===== config.mk =====
export PLATFORM = ihp-sg13g2
export DESIGN_NAME = mold_rerequest_tx
export DESIGN_NICKNAME = d
export VERILOG_FILES = /design/src/rtl/mold_rerequest_tx.sv
export SDC_FILE = /design/constraint.sdc
export NUM_CORES = 1
export LEC_CHECK = 0
export BUFFER_PORTS_ARGS = -buffer_cell sg13g2_buf_1
export CAP_MARGIN = 30
export CORE_UTILIZATION = 63
export DETAILED_ROUTE_END_ITERATION = 8
export PLACE_DENSITY = 0.88
export SKIP_LAST_GASP = 1
export SLEW_MARGIN = 15
export SYNTH_ARGS = -nofsm -noshare
export SYNTH_HDL_FRONTEND = slang
export SYNTH_SLANG_ARGS = --single-unit

===== constraint.sdc =====
create_clock -name clkIn -period 3 [get_ports clkIn]
set_input_delay 0.45 -clock clkIn [delete_from_list [all_inputs] [get_ports clkIn]]
set_output_delay 0.45 -clock clkIn [all_outputs]
set_load 0.03 [all_outputs]

===== src/rtl/mold_rerequest_tx.sv =====
// rtl/mold_rerequest_tx.sv - builds and streams a 62-byte MoldUDP64 retransmission-request frame
// Request fields are latched at acceptance, so the frame needs no payload buffer.
module mold_rerequest_tx #(
  parameter logic [47:0] SRC_MAC  = 48'h02_00_00_00_00_01,
  parameter logic [47:0] DST_MAC  = 48'h02_00_00_00_00_02,
  parameter logic [31:0] SRC_IP   = 32'h0A00_0002,
  parameter logic [31:0] DST_IP   = 32'h0A00_0001,
  parameter logic [15:0] SRC_PORT = 16'd30000,
  parameter logic [15:0] DST_PORT = 16'd30001,
  parameter logic [7:0]  TTL      = 8'd64
) (
  input  logic        clkIn,
  input  logic        rstIn,
  input  logic        reqValidIn,
  output logic        reqReadyOut,
  input  logic [79:0] reqSessIdIn,
  input  logic [63:0] reqSeqNumIn,
  input  logic [15:0] reqCountIn,
  output logic [7:0]  txDataOut,
  output logic        txValidOut,
  input  logic        txReadyIn,
  output logic        txLastOut,
  output logic        busyOut
);

  localparam logic [5:0] LAST_IDX = 6'd61;

  typedef enum logic [1:0] {IDLE, CSUM_ADD, CSUM_FOLD, SEND} stateT;

  stateT       state, stateNext;
  logic [79:0] sessId;
  logic [63:0] seqNum;
  logic [15:0] msgCount;
  logic [15:0] idCnt;
  logic [15:0] csum;
  logic [19:0] sum;
  logic [5:0]  byteIdx;
  logic        accept, txFire, lastFire;
  logic [19:0] sumNext;
  logic [16:0] fold1;
  logic [15:0] fold2;
  logic [8:0]  bitOfs;
  logic [495:0] frame;

  assign accept   = reqValidIn && reqReadyOut;
  assign txFire   = (state == SEND) && txReadyIn;
  assign lastFire = txFire && (byteIdx == LAST_IDX);

  // idCnt only moves at the end of a frame, so it still holds the acceptance-time ID here
  assign sumNext = 20'(16'h4500) + 20'(16'h0030) + 20'(idCnt) + 20'(16'h4000)
                 + 20'({TTL, 8'h11}) + 20'(SRC_IP[31:16]) + 20'(SRC_IP[15:0])
                 + 20'(DST_IP[31:16]) + 20'(DST_IP[15:0]);
  assign fold1 = 17'(sum[15:0]) + 17'(sum[19:16]);
  assign fold2 = fold1[15:0] + 16'(fold1[16]);

  always_comb begin
    stateNext   = state;
    reqReadyOut = 1'b0;
    txValidOut  = 1'b0;
    busyOut     = 1'b1;
    case (state)
      IDLE: begin
        reqReadyOut = 1'b1;
        busyOut     = 1'b0;
        if (reqValidIn) stateNext = CSUM_ADD;
      end
      CSUM_ADD:  stateNext = CSUM_FOLD;
      CSUM_FOLD: stateNext = SEND;
      SEND: begin
        txValidOut = 1'b1;
        if (lastFire) stateNext = IDLE;
      end
      default: stateNext = IDLE;
    endcase
  end

  always_ff @(posedge clkIn) begin
    if (rstIn) begin
      state    <= IDLE;
      sessId   <= '0;
      seqNum   <= '0;
      msgCount <= '0;
      idCnt    <= '0;
      csum     <= '0;
      sum      <= '0;
      byteIdx  <= '0;
    end else begin
      state <= stateNext;
      if (accept) begin
        sessId   <= reqSessIdIn;
        seqNum   <= reqSeqNumIn;
        msgCount <= reqCountIn;
      end
      if (state == CSUM_ADD)  sum  <= sumNext;
      if (state == CSUM_FOLD) csum <= ~fold2;
      if (txFire) begin
        if (byteIdx == LAST_IDX) begin
          byteIdx <= '0;
          idCnt   <= idCnt + 16'd1;
        end else begin
          byteIdx <= byteIdx + 6'd1;
        end
      end
    end
  end

  // Byte 0 sits in the top bits of frame
  assign frame = {DST_MAC, SRC_MAC, 16'h0800,
                  8'h45, 8'h00, 16'h0030, idCnt, 16'h4000, TTL, 8'h11, csum,
                  SRC_IP, DST_IP,
                  SRC_PORT, DST_PORT, 16'h001C, 16'h0000,
                  sessId, seqNum, msgCount};

  assign bitOfs    = {LAST_IDX - byteIdx, 3'b000};
  assign txDataOut = (state == SEND) ? frame[bitOfs +: 8] : 8'h00;
  assign txLastOut = (state == SEND) && (byteIdx == LAST_IDX);

endmodule


==> reports/metrics.yaml, run 1 <==
run_status:
  status: "finished clean"
layout:
  mostFrequentLayoutCell: "nand2_1"
  antennaDiodeCount: 0
  areaGrowthSynthToFinish_pct: 19.4
  nNetsFinal: 1982
  layout-drive-gt1-share_pct: 2.15
  finalNonFillerCells: 1818
  mostFrequentLayoutCells: "nand2_1, buf_1, a21oi_1, dfrbpq_1, tiehi"
cts:
  cts_root_buffer: "buf_8"
  cts_resized: 0
  numCtsBuffers: 33
  clock_sinks: 217
  h-tree-depth: 2
  clk_transition_reported_paths_ns: 0.03
  clock_path_buffers: 3
  cts_setup_buffers: 0
  clock_latency_ns: 0.30
  cts_hold_buffers: 0
  cts_tree: "done"
die:
  initial_core_util_pct: 64.6
  taps: 0
  core_area_mm2: 0.0336
  ios: 176
  die_y_um: 221
  die-area_mm2: 0.0487
  fp.dieW_um: 221
  num_rows: 48
global_routing:
  grt_pass1_wl_um: 78300
  overflow: 0
  grt_max_degree: 9
  track_usage_pct: 13.8
  antenna_found_initial: 0
  grt_pass1_vias: 11100
routing:
  top_layer: "Metal5"
  route.metal3.wl_um: 20200
  vias: 11300
  vias_per_cell: 6.20
  wl_metal4_um: 4360
  wl_per_cell_um: 28.3
  drt_pass1_iterations: 6
  ant_nets: 0
  drc: 0
  drt-metal2-wl_um: 26500
  wl_um: 51400
  initialDrtViolationCount: 767
pwr:
  intPower_uw: 5830
  net-switching-power_uw: 1210
  clkPwrFrac_pct: 33.2
  vdd_ir_drop_max_uv: 5090
  power_density_mw_per_mm2: 271
  comb_power_share_pct: 6.9
  power.leakage_uw: 0.631
  switching_share_pct: 17.2
  power_frac_seq_pct: 59.9
  power_uw: 7040
critical_path:
  reg2reg_from: "state[1]"
  cp_max_fo: 7
  cp_common_cell: "buf_1"
  path_cells: "buf_1 -> buf_1 -> mux4_1 -> a22oi_1 -> and4_1 -> nor3_1 -> or3_1 -> buf_1"
  critPathSlowestCell: "buf_1"
  cp-start-kind: "flop"
  crit_type: "reg2out"
  critical-path-top-delay-family: "buffers and inverters"
  crit_buf_inv: 3
  required_ns: 2.55
  critPathArrivalTime_ns: 2.08
  cp-end-kind: "output port"
  crit_start: "byteIdx[1]"
  max_stage_delay_ns: 0.34
place:
  dp_slack_ns: 0.795
  dp.final_hpwl_um: 40100
  gp_congestion: 0.578
  port_buffers: 175
  dpl.cell_count: 1783
yosys:
  netlist-cell-type-count: 34
  syn_inst: 1374
  syn_avg_cell_area_um2: 15.8
  netlist_area_mm2: 0.0217
  yosysSeqAreaShare_pct: 49.0
  synth_warnings: 1
  ys_ff_latch: 217
min_path:
  min_from: "sessId[16]"
  min_path_type: "reg2reg"
sta:
  timing.setup.tns_ns: 0
  finClkSkew_ns: 0.00812
  min_period_ns: 2.53
  tightest_slew_ns: 0.354
  relSlewSlack_pct: 85.9
  hold_viol_final: 0
  layout_setup_ws_ns: 0.473
  rsz0062_at_grt: "false"
  post-route-period-util_pct: 84.2
  fmaxAchievable_ghz: 0.396
  drv_fanout: 0
  drv_slew: 0
  setup_viol: 0
job:
  drv_cap: 0
==> path summary, 6_finish.rpt <==
check,slack (ns),depth (start not counted),to
max,0.47,8,txDataOut[2]
max reg2reg,1.09,8,seqNum[28]
min,0.30,2,sessId[16]
min reg2reg,0.30,2,sessId[16]
==> synth_stat cells <==
library cell,n,area [um2]
a21o_1,14,178
a21oi_1,224,2030
a221oi_1,8,116
a22oi_1,18,195
and2_1,9,81.6
and3_1,7,88.9
and4_1,7,102
buf_1,89,646
buf_2,25,227
buf_4,9,131
buf_8,5,118
dfrbpq_1,217,10600
inv_1,20,109
mux2_1,15,272
mux4_1,31,1180
nand2_1,390,2830
nand2b_1,21,191
nand3_1,25,227
nand3b_1,6,76.2
nand4_1,12,131
nor2_1,69,501
nor2_2,1,10.9
nor2b_1,14,127
nor3_1,27,245
nor3_2,1,16.3
nor4_1,5,54.4
nor4_2,1,21.8
o21ai_1,51,463
or2_1,8,72.6
or3_1,3,38.1
or4_1,3,43.5
tiehi,1,7.26
xnor2_1,24,348
xor2_1,14,203
==> state kept, by name, summed over array words and instances, names as in the netlist <==
signal	count
sessId	80
seqNum	64
sum	17
csum	16
idCnt	16
msgCount	16
byteIdx	6
state	2
==> kinds of logic (layout without fill, tap and decap cells) <==
logic type | Yosys count | after routing | synth area share, %
AOI/OAI and AO/OA | 315 | 315 | 13.7
buffers and inverters | 148 | 376 | 5.67
DFF | 217 | 217 | 49.0
xor gates and xnor gates | 38 | 38 | 2.54
other | 1 | 217 | 0.0334
muxes | 46 | 46 | 6.69
and+or+nand+nor | 609 | 609 | 22.4
==> tightest hold or removal path: stages, from the launching register on <==
cell      delay [ns]
dfrbpq_1        0.17
nand2_1         0.03
a21oi_1         0.05
==> per-stage QoR <==
stage | instance area [um2] | util, % | hold WS (ns)
3_5_place_dp | 24500 | 72.9 | 0.291
3_3_place_gp | 24500 | 72.9 | 0.283
6_report | 25900 | 77.1 | 0.297
4_1_cts | 25900 | 77.1 | 0.296
5_1_grt | 25900 | 77.1 | 0.293
2_1_floorplan | 23300 | - | 0.271
==> routing by layer <==
layer / GRT usage (%) / up-vias
Metal1: - / 5534
Metal2: 36.4 / 5146
Metal3: 19.5 / 565
Metal4: 0.983 / 30
Metal5: 0.0648 / -
==> power by group through the flow <==
| stage | Clock, uW | Sequential [uW] | Combinational, uW |
|---|---|---|---|
| finish | 2340 | 4210 | 484 |
| global route | 2430 | 4230 | 541 |
| CTS | 2340 | 4210 | 472 |
| detailed placement | 0 | 4240 | 461 |
| global placement | 0 | 4240 | 446 |
| floorplan | 0 | 4200 | 311 |
==> layout make-up <==
class | count | area (um2)
Clock buffer | 34 | 1430
Clock inverter | 1 | 5.44
Fill cell | 1372 | 7680
Inverter | 20 | 109
Multi-Input combinational cell | 1008 | 9850
Sequential cell | 217 | 10600
Tie cell | 217 | 1570
Timing Repair Buffer | 321 | 2330
Note: power is estimated with default switching activity, not from simulation.
==> run 2, diff against run 1 <==
--- a/config.mk
+++ b/config.mk
@@ -5,11 +5,12 @@
 export SDC_FILE = /design/constraint.sdc
 export NUM_CORES = 1
 export LEC_CHECK = 0
+export ABC_AREA = 1
 export BUFFER_PORTS_ARGS = -buffer_cell sg13g2_buf_1
 export CAP_MARGIN = 30
-export CORE_UTILIZATION = 63
+export CORE_UTILIZATION = 52
 export DETAILED_ROUTE_END_ITERATION = 8
-export PLACE_DENSITY = 0.88
+export PLACE_DENSITY = 0.78
 export SKIP_LAST_GASP = 1
 export SLEW_MARGIN = 15
 export SYNTH_ARGS = -nofsm -noshare
==> constraint.sdc (replaced) <==
create_clock -name clkIn -period 2.2 [get_ports clkIn]
set_input_delay 0.33 -clock clkIn [delete_from_list [all_inputs] [get_ports clkIn]]
set_output_delay 0.33 -clock clkIn [all_outputs]
set_load 0.03 [all_outputs]
==> reports/metrics.yaml, run 2 <==
die:
  die_y_um: 231  # was 221 um
  ios: 176  # unchanged
  die-area_mm2: 0.0535  # was 0.0487 mm2
  fp.dieW_um: 231  # was 221 um
  core_area_mm2: 0.0378  # was 0.0336 mm2
  taps: 0  # unchanged
  initial_core_util_pct: 53.0  # was 64.6%
  num_rows: 51  # was 48
routing:
  wl_metal4_um: 2680  # was 4360 um
  drt-metal2-wl_um: 23600  # was 26500 um
  route.metal3.wl_um: 21300  # was 20200 um
  ant_nets: 0  # unchanged
  wl_per_cell_um: 26.1  # was 28.3 um
  wl_um: 47600  # was 51400 um
  initialDrtViolationCount: 667  # was 767
  vias: 10700  # was 11300
  drt_pass1_iterations: 5  # was 6
  vias_per_cell: 5.89  # was 6.20
  drc: 0  # unchanged
yosys:
  syn_inst: 1333  # was 1374
  synth_commonest_cells: "a21oi_1, o21ai_1, dfrbpq_1, inv_1, a22oi_1"  # was nand2_1, a21oi_1, dfrbpq_1, buf_1, nor2_1
  ys_ff_latch: 217  # unchanged
  yosysMostFrequentCell: "a21oi_1"  # was nand2_1
  synth_warnings: 1  # unchanged
  syn_avg_cell_area_um2: 15.0  # was 15.8 um2
  yosysSeqAreaShare_pct: 53.1  # was 49.0%
  ys.flop_type: "dfrbpq_1"  # unchanged
  synthDominantCellAreaShare_pct: 53.1  # was 49.0%
  netlist-cell-type-count: 34  # unchanged
  yosys.area.top_type: "dfrbpq_1"  # unchanged
  netlist_area_mm2: 0.0200  # was 0.0217 mm2
  netlist_top_cells_area: "dfrbpq_1, a21oi_1, o21ai_1, inv_1, a22oi_1"  # was dfrbpq_1, nand2_1, a21oi_1, mux4_1, buf_1
sta:
  drv_fanout: 0  # unchanged
  rsz0062_at_grt: "true"  # was false
  fmaxAchievable_ghz: 0.473
  setup_viol: 0  # unchanged
  finClkSkew_ns: 0.0141  # was 0.00812 ns
  tightest_slew_ns: 0.304  # was 0.354 ns
  min_period_ns: 2.11
  fin_hold_ws_ns: 0.232  # was 0.297 ns
  hold_viol_final: 0  # unchanged
  post-route-period-util_pct: 96.1
  relSlewSlack_pct: 87.9  # was 85.9%
  drv_slew: 0  # unchanged
pwr:
  power.leakage_uw: 0.930  # was 0.631 uW
  clkPwrFrac_pct: 32.6  # was 33.2%
  switching_share_pct: 17.9  # was 17.2%
  intPower_uw: 8070  # was 5830 uW
  comb_power_share_pct: 7.5  # was 6.9%
  power_density_mw_per_mm2: 393  # was 271 mW/mm2
  vdd_ir_drop_max_uv: 7830  # was 5090 uV
  net-switching-power_uw: 1760  # was 1210 uW
  power_frac_seq_pct: 59.9  # about the same
min_path:
  min_path_type: "in2reg"  # was reg2reg
layout:
  nNetsFinal: 1985  # was 1982
  layout-drive-gt1-share_pct: 7.14  # was 2.15%
  fin_util_pct: 66.4  # was 77.1%
  top_register: "sessId"  # unchanged
  mostFrequentLayoutCells: "buf_1, a21oi_1, o21ai_1, tiehi, dfrbpq_1"  # was nand2_1, buf_1, a21oi_1, dfrbpq_1, tiehi
  antennaDiodeCount: 0  # unchanged
  top_regs: "sessId: 80 flops, seqNum: 64 flops, sum: 17 flops"  # unchanged
  mostFrequentLayoutCell: "buf_1"  # was nand2_1
  largest_register_ffs: 80  # unchanged
  areaGrowthSynthToFinish_pct: 25.2  # was 19.4%
  nFillCells: 1887  # was 1372
cts:
  clock_sinks: 217  # unchanged
  cts_root_buffer: "buf_8"  # unchanged
  h-tree-depth: 2  # unchanged
  cts_tree: "done"  # unchanged
  cts_hold_buffers: 0  # unchanged
  numCtsBuffers: 33  # unchanged
  clock_latency_ns: 0.31  # was 0.30 ns
  clock_path_buffers: 3  # unchanged
  clk_transition_reported_paths_ns: 0.03  # about the same
place:
  dp.final_hpwl_um: 38800  # was 40100 um
  gp_congestion: 0.576  # was 0.578
  port_buffers: 175  # unchanged
critical_path:
  cp_max_fo: 8  # was 7
  max_stage_delay_ns: 0.27  # was 0.34 ns
  crit_type: "reg2out"  # unchanged
  critPathSlowestCell: "a221oi_1"  # was buf_1
  cp-end-kind: "output port"  # unchanged
  critPathArrivalTime_ns: 1.78  # was 2.08 ns
  required_ns: 1.87  # was 2.55 ns
  cp_common_cell: "buf_2"  # was buf_1
  path_cells: "buf_2 -> nand2_1 -> inv_2 -> buf_8 -> buf_2 -> nor2_2 -> a22oi_1 -> o21ai_1 -> a21oi_1 -> a221oi_1 -> buf_2"  # was buf_1 -> buf_1 -> mux4_1 -> a22oi_1 -> and4_1 -> nor3_1 -> or3_1 -> buf_1
  cp-start-kind: "flop"  # unchanged
global_routing:
  overflow: 0  # unchanged
  grt_max_degree: 9  # unchanged
  track_usage_pct: 11.4  # was 13.8%
  antenna_found_initial: 0  # unchanged
  grt_pass1_wl_um: 71400  # was 78300 um
  grt_pass1_vias: 10400  # was 11100
run_status:
  status: "finished clean"  # unchanged
job:
  drv_cap: 0  # unchanged
-- run 2: cell count changes in the layout (fill, tap and decap cells not counted), sizes merged, moves of 9 or more --
cell	before	now
xor2	14	3
buf	355	371
nand2b	21	8
inv	21	213
a21o	14	5
o21ai	51	218
a22oi	18	95
mux4	31	0
nand2	390	83
mux2	15	0
-- run 2: final timing paths --
path	from	to	slack, ns	depth (start not counted)
setup / recovery	byteIdx[1]	txDataOut[1]	0.09	11
hold / removal	reqSessIdIn[24]	sessId[24]	0.23	3
setup reg to reg	byteIdx[1]	idCnt[11]	0.30	14
hold reg to reg	seqNum[12]	seqNum[12]	0.29	2
-- run 2: cells by family after synthesis --
kind of cell           synth area share, %
flip-flops                            53.1
other                               0.0363
XOR/XNOR                              1.45
buffers and inverters                 9.61
AO/OA/AOI/OAI                         26.2
AND/OR/NAND/NOR                       9.56
-- run 2: power groups by stage --
| stage | clock (uW) | sequential [uW] | combinational (uW) |
|---|---|---|---|
| after global routing | 3360 | 5910 | 829 |
| after global placement | 0 | 5930 | 688 |
| final | 3210 | 5890 | 742 |
| after floorplan | 0 | 5860 | 456 |
| after CTS | 3220 | 5890 | 720 |
| after detailed placement | 0 | 5930 | 709 |
-- run 2: repair_timing --
item | CTS | global route
pin swaps | 1 | 12
setup buffers | 0 | 12
gates resized for setup | 28 | 44
cloned | 0 | 0
endpoints found under the setup margin | 8 | 8
-- run 2: final cells by class --
type | instances | area (um2) | area share, %
inverters | 212 | 1170 | 4.68
flip-flops and latches | 217 | 10600 | 42.4
multi-input cells | 803 | 7560 | 30.2
clock inverters | 1 | 5.44 | 0.0217
tie cells | 217 | 1570 | 6.28
clock buffers | 34 | 1430 | 5.72
repair buffers | 337 | 2680 | 10.7
-- run 2: per-stage QoR --
step                      total power (uW)  instance area (um2)  TNS [ns]  setup slack (ns)  std cells
after CTS                             9820                24800         0           0.00286       1810
after global placement                6610                23300         0             0.201       1775
after floorplan                       6310                21600         0             0.364       1549
final                                 9840                25100         0            0.0867       1821
after global routing                 10100                25100   -0.0179          -0.00920       1821
after detailed placement              6640                23300         0             0.176       1775
-- run 2: worst max-delay path: cells and delay by family (launching register included) --
| kind | cells | cell delay, ns |
|---|---|---|
| flip-flops | 1 | 0.21 |
| AND/OR/NAND/NOR | 2 | 0.17 |
| buffers and inverters | 5 | 0.58 |
| AO/OA/AOI/OAI | 4 | 0.52 |
-- run 2: routing by layer --
metal,GRT usage (%),share of wire (%),vias to the layer above
Metal2,28.2,50,4907
Metal1,-,-,5441
Metal4,0.308,5.6,7
Metal5,0,0.11,-
Metal3,18.1,45,363
